$ cat src/rtl/alu_seq_mul_pkg.sv
// alu_seq_mul_pkg: ALUControl op codes shared with the decoder.
package alu_seq_mul_pkg;
    localparam logic [2:0] ALU_AND = 3'b000;
    localparam logic [2:0] ALU_OR  = 3'b001;
    localparam logic [2:0] ALU_ADD = 3'b010;
    localparam logic [2:0] ALU_SUB = 3'b100;
    localparam logic [2:0] ALU_MUL = 3'b101;
    localparam logic [2:0] ALU_SLT = 3'b110;
endpackage

$ cat src/rtl/seq_shift_add_mul.sv
// seq_shift_add_mul: radix-2 shift-add multiplier, one partial product per step.
module seq_shift_add_mul #(
    parameter int WIDTH = 32,
    parameter int CNT_W = 6
) (
    input  logic             clk,
    input  logic             rst,
    input  logic             load,
    input  logic             step,
    input  logic [WIDTH-1:0] a,
    input  logic [WIDTH-1:0] b,
    output logic [WIDTH-1:0] product,
    output logic             last
);
    logic [WIDTH-1:0] acc, mcand, mplier;
    logic [CNT_W-1:0] cnt;
    // product is the accumulator after the current step, so the final step's result is usable at once
    assign product = acc + (mplier[0] ? mcand : '0);
    assign last    = cnt == CNT_W'(1);
    always_ff @(posedge clk or posedge rst) begin
        if (rst) begin
            acc    <= '0;
            mcand  <= '0;
            mplier <= '0;
            cnt    <= '0;
        end else if (load) begin
            acc    <= '0;
            mcand  <= a;
            mplier <= b;
            cnt    <= CNT_W'(WIDTH);
        end else if (step && cnt != '0) begin
            acc    <= product;
            mcand  <= mcand << 1;
            mplier <= mplier >> 1;
            cnt    <= cnt - CNT_W'(1);
        end
    end
endmodule

$ cat src/rtl/alu_seq_mul.sv
// alu_seq_mul: execute-stage ALU with registered single-cycle ops and an iterative multiply.
module alu_seq_mul
    import alu_seq_mul_pkg::*;
#(
    parameter int WIDTH = 32,
    parameter int CNT_W = 6
) (
    input  logic             CLK,
    input  logic             RST,
    input  logic             Start,
    input  logic [WIDTH-1:0] SrcA,
    input  logic [WIDTH-1:0] SrcB,
    input  logic [2:0]       ALUControl,
    output logic [WIDTH-1:0] ALUResult,
    output logic             Zero,
    output logic             Busy,
    output logic             Done
);
    typedef enum logic [1:0] {S_IDLE, S_MUL, S_DONE} state_e;
    state_e state, state_next;
    logic accept, is_mul, last;
    logic [WIDTH-1:0] alu_res, product;
    assign is_mul = ALUControl == ALU_MUL;
    assign accept = Start && state != S_MUL;
    seq_shift_add_mul #(.WIDTH(WIDTH), .CNT_W(CNT_W)) u_mul (
        .clk(CLK), .rst(RST), .load(accept && is_mul), .step(state == S_MUL),
        .a(SrcA), .b(SrcB), .product(product), .last(last)
    );
    always_comb begin
        alu_res = ALUControl == ALU_AND ? SrcA & SrcB :
                  ALUControl == ALU_OR  ? SrcA | SrcB :
                  ALUControl == ALU_SUB ? SrcA - SrcB :
                  ALUControl == ALU_SLT ? {{(WIDTH-1){1'b0}}, $signed(SrcA) < $signed(SrcB)} :
                                          SrcA + SrcB;
    end
    always_ff @(posedge CLK or posedge RST) begin
        if (RST) state <= S_IDLE;
        else     state <= state_next;
    end
    always_comb begin
        state_next = state == S_MUL ? (last ? S_DONE : S_MUL) :
                     accept         ? (is_mul ? S_MUL : S_DONE) : S_IDLE;
    end
    always_comb begin
        Busy = state == S_MUL;
        Done = state == S_DONE;
    end
    always_ff @(posedge CLK or posedge RST) begin
        if (RST) begin
            ALUResult <= '0;
            Zero      <= 1'b1;
        end else if (accept && !is_mul) begin
            ALUResult <= alu_res;
            Zero      <= alu_res == '0;
        end else if (state == S_MUL && last) begin
            ALUResult <= product;
            Zero      <= product == '0;
        end
    end
endmodule

$ cat config.mk
export PLATFORM = asap7
export DESIGN_NAME = alu_seq_mul
export DESIGN_NICKNAME = d
export VERILOG_FILES = /design/src/rtl/alu_seq_mul_pkg.sv /design/src/rtl/seq_shift_add_mul.sv /design/src/rtl/alu_seq_mul.sv
export SDC_FILE = /design/constraint.sdc
export NUM_CORES = 1
export LEC_CHECK = 0
export BUFFER_PORTS_ARGS = -buffer_cell BUFx2_ASAP7_75t_R
export CORE_ASPECT_RATIO = 0.9
export CORE_MARGIN = 1
export CORE_UTILIZATION = 55
export CORNER = BC
export CTS_CLUSTER_DIAMETER = 15
export DETAILED_ROUTE_END_ITERATION = 8
export PLACE_DENSITY = 0.82
export SYNTH_ARGS = -nofsm -noshare
export SYNTH_HDL_FRONTEND = slang
export SYNTH_SLANG_ARGS = --single-unit
$ cat constraint.sdc
# times in ps, capacitances in fF
create_clock -name CLK -period 1400 [get_ports CLK]
set_clock_uncertainty 5 [all_clocks]
set_input_delay 280 -clock CLK [delete_from_list [all_inputs] [get_ports CLK]]
set_output_delay 280 -clock CLK [all_outputs]
set_load 0.5 [all_outputs]
==> results.yml, run 1 <==
min_path:
  hold_depth: 2
  hold_path_class: "reg2reg"
timing:
  fin_tns_setup_ps: 0
  period_share: 0.533
  slew_headroom: 0.0840
  hold_viol: 0
  fin_ws_ps: 654
  max_freq_ghz: 1.34
  finalSetupViolCount: 0
  worst_pin_slew_ps: 293
  rsz0062_at_grt: "no"
  min_period_ps: 746
  slew_viol_final: 0
logic_synthesis:
  synthMostInstantiatedCell: "INVx1"
  ys_ff_latch: 137
  mappedNetlistArea_um2: 228
  syn_area_per_cell_um2: 0.123
  yosysTopAreaCellShare: 0.228
  synthArstFlopShare: 1.00
  synthCells: 1856
  yosysWarnings: 1
  seq_area_frac_synth: 0.228
  synth_flop_cell: "DFFASRHQNx1"
  yosys-top-cells-area: "DFFASRHQNx1, XNOR2x2, AO21x1"
  yosys.area.top_type: "DFFASRHQNx1"
  ys_types: 47
  ys_top_cells_by_count: "INVx1, AO21x1, BUFx2"
setup_path:
  startpoint_type: "primary input"
  worstSetupEndpointType: "flip-flop"
  reg2reg_depth: 12
  worstSetupPathType: "in2reg"
  required_ps: 1437
  worst_ep_arrival_time_ps: 783
  crit_fanout: 26
routing:
  wl_m4_um: 910
  routed_wl_um: 5920
  drc: 0
  first_pass_iters: 4
  routed-wl-m3_um: 2880
  wire_per_inst_um: 2.80
  detail-route-antenna-nets: 0
  post_drt_via_cell_ratio: 8.92
  wl_m2_um: 1930
  drt_iter0_drc: 744
  via_count: 18800
floorplan:
  start_util: 0.555
  io_pins: 105
  row_count: 71
  die_y_um: 21.3
  core-area_um2: 410
  dieArea_um2: 499
  die_w_um: 23.4
final_layout:
  n_antenna_cell: 0
  drive_gt1_frac: 0.356
  syn_to_final_growth_pct: 5.65
  fillers: 2026
  fin_nets: 2032
place:
  dp_hpwl_um: 4470
  numPortBuffers: 104
  pre_cts_ws_ps: 611
  place_congestion: 0.639
clock_tree:
  cts_root_buf: "BUFx8"
  postCtsSetupRepairBufs: 0
  ctsHoldBuffers: 0
  ctsResizeCount: 0
  path_clk_slew_ps: 10
  cts-htree-levels: 4
  numCtsBuffers: 17
  cts_buffer_depth: 2
  tritoncts: "built"
  worstSkewPairLatency_ps: 64
  cts_num_sinks: 137
power_and_ir_drop:
  leakage_nw: 141
  ir_drop_mv: 2.70
  p_total_mw: 1.20
  power-per-cell-area_nw_per_um2: 5000
outcome:
  status: "finished, final reports clean"
global_route:
  grt_max_degree: 84
  gr-usage-all-layers: 0.139
  grt_pass1_vias: 16200
  grt.overflow.total: 0
  grt_first_pass_wirelength_um: 8890
job:
  drv_cap: 0
==> worst max-delay path, stage by stage <==
cell and delay, ps:
BUFx2 21, INVx2 18, AND3x1 18, INVx1 7
AND3x1 73, NOR2x1 85, INVx1 76, AND5x1 40
AND5x1 32, INVx1 6, OR5x1 32, NOR2x1 9
AND5x1 26, AND5x1 30, AO222x2 18
==> report_power, final <==
group / internal (mW) / switching [mW]
Clock: 0.124 / 0.0790
Combinational: 0.359 / 0.326
Sequential: 0.221 / 0.0939
==> worst paths after layout <==
| kind | startpoint | to | slack [ps] |
|---|---|---|---|
| worst max-delay path | ALUControl[1] | Zero | 654 |
| worst min-delay path | u_mul.mplier[22] | u_mul.mplier[22] | 43 |
| worst max register to register | state[1] | Zero | 851 |
| worst min register to register | u_mul.mplier[22] | u_mul.mplier[22] | 43 |
| max in group asynchronous | RST | Zero | 949 |
| min in group asynchronous | RST | u_mul.cnt[1] | 231 |
==> state kept, by name, summed over array words and instances, names as in the netlist <==
name,cells
Zero,1
u_mul.acc,32
u_mul.mcand,32
u_mul.mplier,32
ALUResult,32
u_mul.cnt,6
state,2
==> cell type report <==
cell class	instances	area, µm²	area share
sequential	137	51.9	0.216
inverter	194	8.54	0.0355
tie	137	5.99	0.0249
multi-input combinational	1361	155	0.643
timing repair buffer	110	8.22	0.0342
clock buffer	19	5.77	0.0240
clock inverter	12	1.28	0.00534
tap	142	4.14	0.0172
==> kinds of logic after synthesis <==
logic type | count (synthesis) | share of synthesized area
AO/OA/AOI/OAI | 609 | 0.307
AND/OR/NAND/NOR | 503 | 0.206
buffers and inverters | 357 | 0.0926
XOR/XNOR | 166 | 0.117
flip-flops | 137 | 0.228
adder cells (fa/ha/maj) | 83 | 0.0491
other | 1 | 0.000192
==> metrics by stage <==
step / hold WS (ps) / instance area (µm²) / cells / utilization
2_1_floorplan: 40.8 / 234 / 1992 / -
3_3_place_gp: 42.0 / 233 / 2081 / 0.569
3_5_place_dp: 42.2 / 233 / 2081 / 0.569
4_1_cts: 42.6 / 240 / 2112 / 0.587
5_1_grt: 44.2 / 240 / 2112 / 0.587
6_report: 42.7 / 240 / 2112 / 0.587
==> cells in the final DEF (no fill, tap or decap), types with 41 or more instances in the layout <==
cell type,count
AO21x1,179
OAI21x1,59
AND3x1,49
AO221x1,41
NAND2x1,63
OA21x2,114
MAJx2,79
AND2x2,80
NOR2x1,78
XNOR2x2,118
INVx1,191
DFFASRHQNx1,137
XOR2x2,43
BUFx2,104
TIEHIx1,137
OR2x2,53
OR4x1,41
OR3x1,81
AO22x1,64
==> metal layers <==
metal	GRT usage	vias up
M6	0	0
M5	0.0345	4
M1	-	6615
M7	0	-
M3	0.281	1672
M2	0.323	10400
M4	0.0424	178
Note: power is estimated with default switching activity, not from simulation.
==> inputs of run 2 (changes only) <==
--- a/config.mk
+++ b/config.mk
@@ -5,6 +5,7 @@
 export SDC_FILE = /design/constraint.sdc
 export NUM_CORES = 1
 export LEC_CHECK = 0
+export ABC_AREA = 1
 export BUFFER_PORTS_ARGS = -buffer_cell BUFx2_ASAP7_75t_R
 export CORE_ASPECT_RATIO = 0.9
 export CORE_MARGIN = 1
@@ -12,7 +13,7 @@
 export CORNER = BC
 export CTS_CLUSTER_DIAMETER = 15
 export DETAILED_ROUTE_END_ITERATION = 8
-export PLACE_DENSITY = 0.82
+export PLACE_DENSITY = 0.85
 export SYNTH_ARGS = -nofsm -noshare
 export SYNTH_HDL_FRONTEND = slang
 export SYNTH_SLANG_ARGS = --single-unit
==> constraint.sdc (replaced) <==
# times in ps, capacitances in fF
create_clock -name CLK -period 603 [get_ports CLK]
set_clock_uncertainty 5 [all_clocks]
set_input_delay 120.6 -clock CLK [delete_from_list [all_inputs] [get_ports CLK]]
set_output_delay 120.6 -clock CLK [all_outputs]
set_load 0.5 [all_outputs]
==> run 2 against run 1 <==
First-iteration DRC count shrank 34%. Synthesized cell count is 17% higher. Sequential power is 95% higher. Wire length is 15% higher. Area after synthesis increased by 5.8%. Combinational power is 120% higher. Cell count rose by 19%. Setup slack worse by 510 ps. Sequential share of layout area is 1.7 points lower. Non-clock buffer count up 9. Critical endpoint is now u_mul.mcand[20]. Largest power group unchanged.
==> results.yml, run 2 <==
outcome:
  status: "finished, final reports clean"
final_layout:
  final_cell_mix: "INVx1, NOR2x1, NAND2x1"
  multi_input_area_um2: 163
  fin_nets: 2435
  layout_commonest_cell: "INVx1"
  drive_gt1_frac: 0.184
  n_antenna_cell: 0
  fillers: 2223
  syn_to_final_growth_pct: 8.35
  seq_area_um2: 51.9
  fin_util: 0.602
routing:
  wl_m2_um: 1950
  routed-wl-m3_um: 3350
  wire_per_inst_um: 2.70
  routed.top_layer: "M6"
  routed_wl_um: 6800
  wl_m4_um: 1150
  drt_iter0_drc: 491
  post_drt_via_cell_ratio: 8.02
  drc: 0
  first_pass_iters: 4
  detail-route-antenna-nets: 0
  via_count: 20200
clock_tree:
  numCtsBuffers: 17
  tritoncts: "built"
  cts_num_sinks: 137
  postCtsSetupRepairBufs: 0
  path_clk_slew_ps: 12
  cts-htree-levels: 4
  ctsHoldBuffers: 0
  cts_buffer_depth: 2
  cts_root_buf: "BUFx8"
  worstSkewPairLatency_ps: 64
  ctsResizeCount: 0
setup_path:
  required_ps: 649
  startpoint_type: "primary input"
  critPathLaunch: "ALUControl[1]"
  worst-path-buf-inv: 4
  path_cells: "BUFx2 > INVx1 > AND3x1 > AND2x2 > INVx1 > AND2x2 > BUFx6f > AO32x1 > AO21x1"
  worst_ep_arrival_time_ps: 508
  crit_fanout: 71
  crit_slowest_cell: "AND2x2"
  max_stage_delay_ps: 63
  cpLargestDelayFamily: "simple AND/OR/NAND/NOR gates"
  worstReg2RegStart: "state[1]"
  reg2reg_depth: 10
  worstSetupEndpointType: "flip-flop"
  worstSetupPathType: "in2reg"
  path_depth: 9
global_route:
  grt_first_pass_wirelength_um: 10100
  grt.overflow.total: 0
  grt_max_degree: 72
  gr-usage-all-layers: 0.156
  grt_pass1_vias: 18100
min_path:
  hold_path_class: "reg2reg"
  worstHoldStart: "u_mul.mplier[30]"
  hold_depth: 2
floorplan:
  core-area_um2: 433
  io_pins: 105
  start_util: 0.556
  die_y_um: 21.8
  row_count: 73
  die_w_um: 24.1
  dieArea_um2: 525
timing:
  finalSetupViolCount: 0
  slew_headroom: 0.437
  worst_pin_slew_ps: 180
  min_period_ps: 462
  fin_tns_setup_ps: 0
  period_share: 0.767
  max_freq_ghz: 2.16
  slew_viol_final: 0
  rsz0062_at_grt: "no"
  hold_viol: 0
logic_synthesis:
  yosys.area.top_type: "DFFASRHQNx1"
  mappedNetlistArea_um2: 241
  synthCells: 2173
  syn_area_per_cell_um2: 0.111
  ys_types: 40
  yosysWarnings: 1
  ys_top_cells_by_count: "INVx1, NOR2x1, NAND2x1"
  ys_ff_latch: 137
  synth_adder_area_share: 0.00666
  yosys-top-cells-area: "DFFASRHQNx1, NOR2x1, AOI21x1"
  synth_comb_area_leader: "compound AO/OA/AOI/OAI gates"
  synth-simple-area-share: 0.298
  synth-xor-area-share: 0.0567
  synth_compound_area_frac: 0.317
  synthMostInstantiatedCell: "INVx1"
  yosysTopAreaCellShare: 0.216
  synthArstFlopShare: 1.00
  seq_area_frac_synth: 0.216
  synth_flop_cell: "DFFASRHQNx1"
power_and_ir_drop:
  leakage_nw: 141
  ir_drop_mv: 6.50
  power-per-cell-area_nw_per_um2: 9870
place:
  place_congestion: 0.689
  dp_hpwl_um: 5570
  numPortBuffers: 104
job:
  drv_cap: 0
-- run 2: kinds of logic after synthesis --
kind of cell / count (synthesis)
other cells: 1
compound gates: 673
xor+xnor: 85
fa+ha+maj: 10
simple gates: 760
buf+inv: 507
flops: 137
-- run 2: worst paths after layout --
kind	to	slack [ps]
worst max register to register	u_mul.mcand[20]	150
worst max-delay path	u_mul.mcand[20]	141
worst min-delay path	u_mul.mplier[29]	39
min in group asynchronous	u_mul.acc[30]	80
worst min register to register	u_mul.mplier[29]	39
max in group asynchronous	u_mul.mplier[22]	398
-- run 2: worst min-delay path: stages, from the launching register on --
cell         delay [ps]
DFFASRHQNx1          37
INVx1                 8
AO21x1               15
-- run 2: power by group --
part / total [mW] / switching, mW / internal (mW) / leakage, nW
clock network: 0.481 / 0.184 / 0.297 / 6.77
logic: 1.48 / 0.903 / 0.577 / 119
registers: 0.613 / 0.108 / 0.505 / 15.2
total: 2.57 / 1.19 / 1.38 / 141
-- run 2: layout make-up --
type                    count  area share
inverters                 421      0.0715
multi-input cells        1528       0.626
tie cells                 137      0.0230
clock buffers              22      0.0231
flip-flops and latches    137       0.199
repair buffers            119      0.0348
well taps                 146      0.0163
clock inverters            10     0.00620
-- run 2: metal layers --
metal,global-route usage,vias up
M3,0.320,1886
M7,0,-
M5,0.0530,6
M1,-,7268
M4,0.0612,238
M2,0.328,10800
M6,0,0
-- run 2: per-stage QoR --
step | cell area, µm² | hold WS, ps | setup WS, ps | cells | power, mW
3_5_place_dp | 253 | 41.2 | 93.9 | 2488 | 2.07
4_1_cts | 261 | 35.5 | 150 | 2520 | 2.55
2_1_floorplan | 247 | 39.7 | 121 | 2309 | 1.88
3_3_place_gp | 253 | 41.0 | 102 | 2488 | 2.05
6_report | 261 | 39.1 | 141 | 2520 | 2.57
5_1_grt | 261 | 41.2 | 133 | 2520 | 2.65
==> inputs of run 3 (changes only) <==
--- a/config.mk
+++ b/config.mk
@@ -5,7 +5,7 @@
 export SDC_FILE = /design/constraint.sdc
 export NUM_CORES = 1
 export LEC_CHECK = 0
-export ABC_AREA = 1
+export ABC_AREA = 0
 export BUFFER_PORTS_ARGS = -buffer_cell BUFx2_ASAP7_75t_R
 export CORE_ASPECT_RATIO = 0.9
 export CORE_MARGIN = 1
==> constraint.sdc (replaced) <==
# times in ps, capacitances in fF
create_clock -name CLK -period 380 [get_ports CLK]
set_clock_uncertainty 5 [all_clocks]
set_input_delay 76 -clock CLK [delete_from_list [all_inputs] [get_ports CLK]]
set_output_delay 76 -clock CLK [all_outputs]
set_load 0.5 [all_outputs]
==> run 3 against run 2 <==
Wire length is 2.4% lower. Via count is 3.4% higher. Hold slack worse by 15 ps. Combinational power is 120% higher. The run now ends with setup timing unresolved. Critical path depth is 14 higher.
==> results.yml, run 3 (synthesis results as in run 1) <==
power_and_ir_drop:
  p_seq_frac: 0.204
  p_total_mw: 5.11
  power-per-cell-area_nw_per_um2: 18200
  p_int_mw: 3.09
  clkPwrFrac: 0.153
  p_sw_frac: 0.396
  leakage_nw: 175
  p_sw_mw: 2.02
  p_comb_frac: 0.643
  ir_drop_mv: 9.27
setup_path:
  worstReg2RegStart: "u_mul.mplier[0]"
  worst_ep_arrival_time_ps: 510
  crit_fanout: 3
  reg2reg_to: "Zero"
  startpoint_type: "primary input"
  worstSetupPathType: "in2reg"
  cp-endpoint: "Zero"
  worstSetupEndpointType: "flip-flop"
  critPathLaunch: "SrcA[11]"
  required_ps: 417
  reg2reg_depth: 16
  reg2reg_slack_ps: -57
floorplan:
  core-area_um2: 410
  start_util: 0.555
  io_pins: 105
  row_count: 71
  die_w_um: 23.4
  die_y_um: 21.3
  dieArea_um2: 499
timing:
  fin_tns_setup_ps: -244
  rsz0062_at_grt: "yes"
  hold_viol: 0
  worst_pin_slew_ps: 179
  period_share: 1.24
  min_period_ps: 473
  slew_viol_final: 0
  finalSetupViolCount: 10
  slew_headroom: 0.442
  fin_ws_ps: -92.8
  max_freq_ghz: 2.11
place:
  dp_hpwl_um: 5060
  numPortBuffers: 104
  place_congestion: 0.649
  placed_cell_area_um2: 269
  pre_cts_ws_ps: -164
min_path:
  hold_path_class: "in2reg"
clock_tree:
  path_clk_slew_ps: 11
  numCtsBuffers: 17
  worstSkewPairLatency_ps: 64
  cts_buffer_depth: 2
  cts_num_sinks: 137
  tritoncts: "built"
  cts_root_buf: "BUFx8"
  cts-htree-levels: 4
  ctsHoldBuffers: 0
routing:
  via_count: 20900
  drt_iter0_drc: 631
  routed_wl_um: 6640
  post_drt_via_cell_ratio: 8.27
  wire_per_inst_um: 2.63
  detail-route-antenna-nets: 0
  drc: 0
  first_pass_iters: 6
final_layout:
  drive_gt1_frac: 0.471
  layout_commonest_cell: "BUFx3"
  final_area_um2: 280
  n_antenna_cell: 0
  fin_util: 0.683
  final_cell_mix: "BUFx3, INVx1, AO21x1"
  syn_to_final_growth_pct: 23.0
  fin_nets: 2446
outcome:
  failed_checks: "setup timing"
  status: "finished, violations left"
global_route:
  grt_pass1_vias: 18800
  grt_first_pass_wirelength_um: 9930
  grt_max_degree: 92
  gr-usage-all-layers: 0.156
  grt.overflow.total: 0
job:
  drv_cap: 0
[run 3: through the flow]
stage               hold WS, ps  instances
detailed placement         42.0       2481
global placement           41.8       2481
global route               21.8       2527
CTS                        21.4       2524
finish                     24.3       2527
floorplan                  40.8       1992
[run 3: final cells by class]
type / instances / area, µm²
tie: 137 / 5.99
tap: 142 / 4.14
timing repair buffer: 524 / 46.2
inverter: 194 / 8.56
sequential: 137 / 51.9
clock buffer: 19 / 5.72
multi-input combinational: 1361 / 155
clock inverter: 13 / 2.49
fill: 1861 / 130
[run 3: timing repair]
| action | in CTS | in global routing |
|---|---|---|
| pin swaps | 31 | 30 |
| gates cloned | 1 | 1 |
| setup buffers | 10 | 3 |
| gates resized for setup | 19 | 8 |
| setup endpoints to repair | 12 | 15 |
[run 3: per-layer routing]
layer  vias up  routed length [µm]  track usage
M6           0                   7            0
M2       11200                1940        0.334
M4         198                1150       0.0581
M5           6                 179       0.0305
M7           -                   0            0
M1        7445                   -            -
M3        2037                3360        0.333
[run 3: worst min path at each step]
stage / cells past startpoint / startpoint / slack (ps) / endpoint
finish: 2 / SrcA[0] / 24 / u_mul.mcand[0]
global route: 2 / SrcA[0] / 22 / u_mul.mcand[0]
CTS: 2 / SrcA[0] / 21 / u_mul.mcand[0]
detailed placement: 2 / u_mul.mplier[12] / 42 / u_mul.mplier[12]
global placement: 2 / u_mul.mplier[24] / 42 / u_mul.mplier[24]
floorplan: 2 / u_mul.mplier[10] / 41 / u_mul.mplier[10]
[run 3: worst max-delay path, stage by stage]
cell      delay, ps
BUFx4f           10
XNOR2x2          23
NAND2x2           9
OR3x1            24
OR2x2            18
OA221x2          26
INVx2             8
AOI221x1         17
MAJx2            26
MAJx2            21
FAx1             15
INVx1            10
AND4x1           13
OR5x1            31
OAI21x1           9
AND4x1           25
NAND2x1           7
OR4x1            26
OR5x1            30
NOR3x1           12
AND5x2           25
AND5x2           23
AO222x2          19
[run 3: power by group through the flow]
stage	logic (mW)	clock network (mW)	registers, mW
global route	3.37	0.803	1.05
floorplan	2.52	0	0.946
CTS	3.21	0.783	1.03
detailed placement	3.16	0	1.04
finish	3.29	0.783	1.04
global placement	3.11	0	1.04
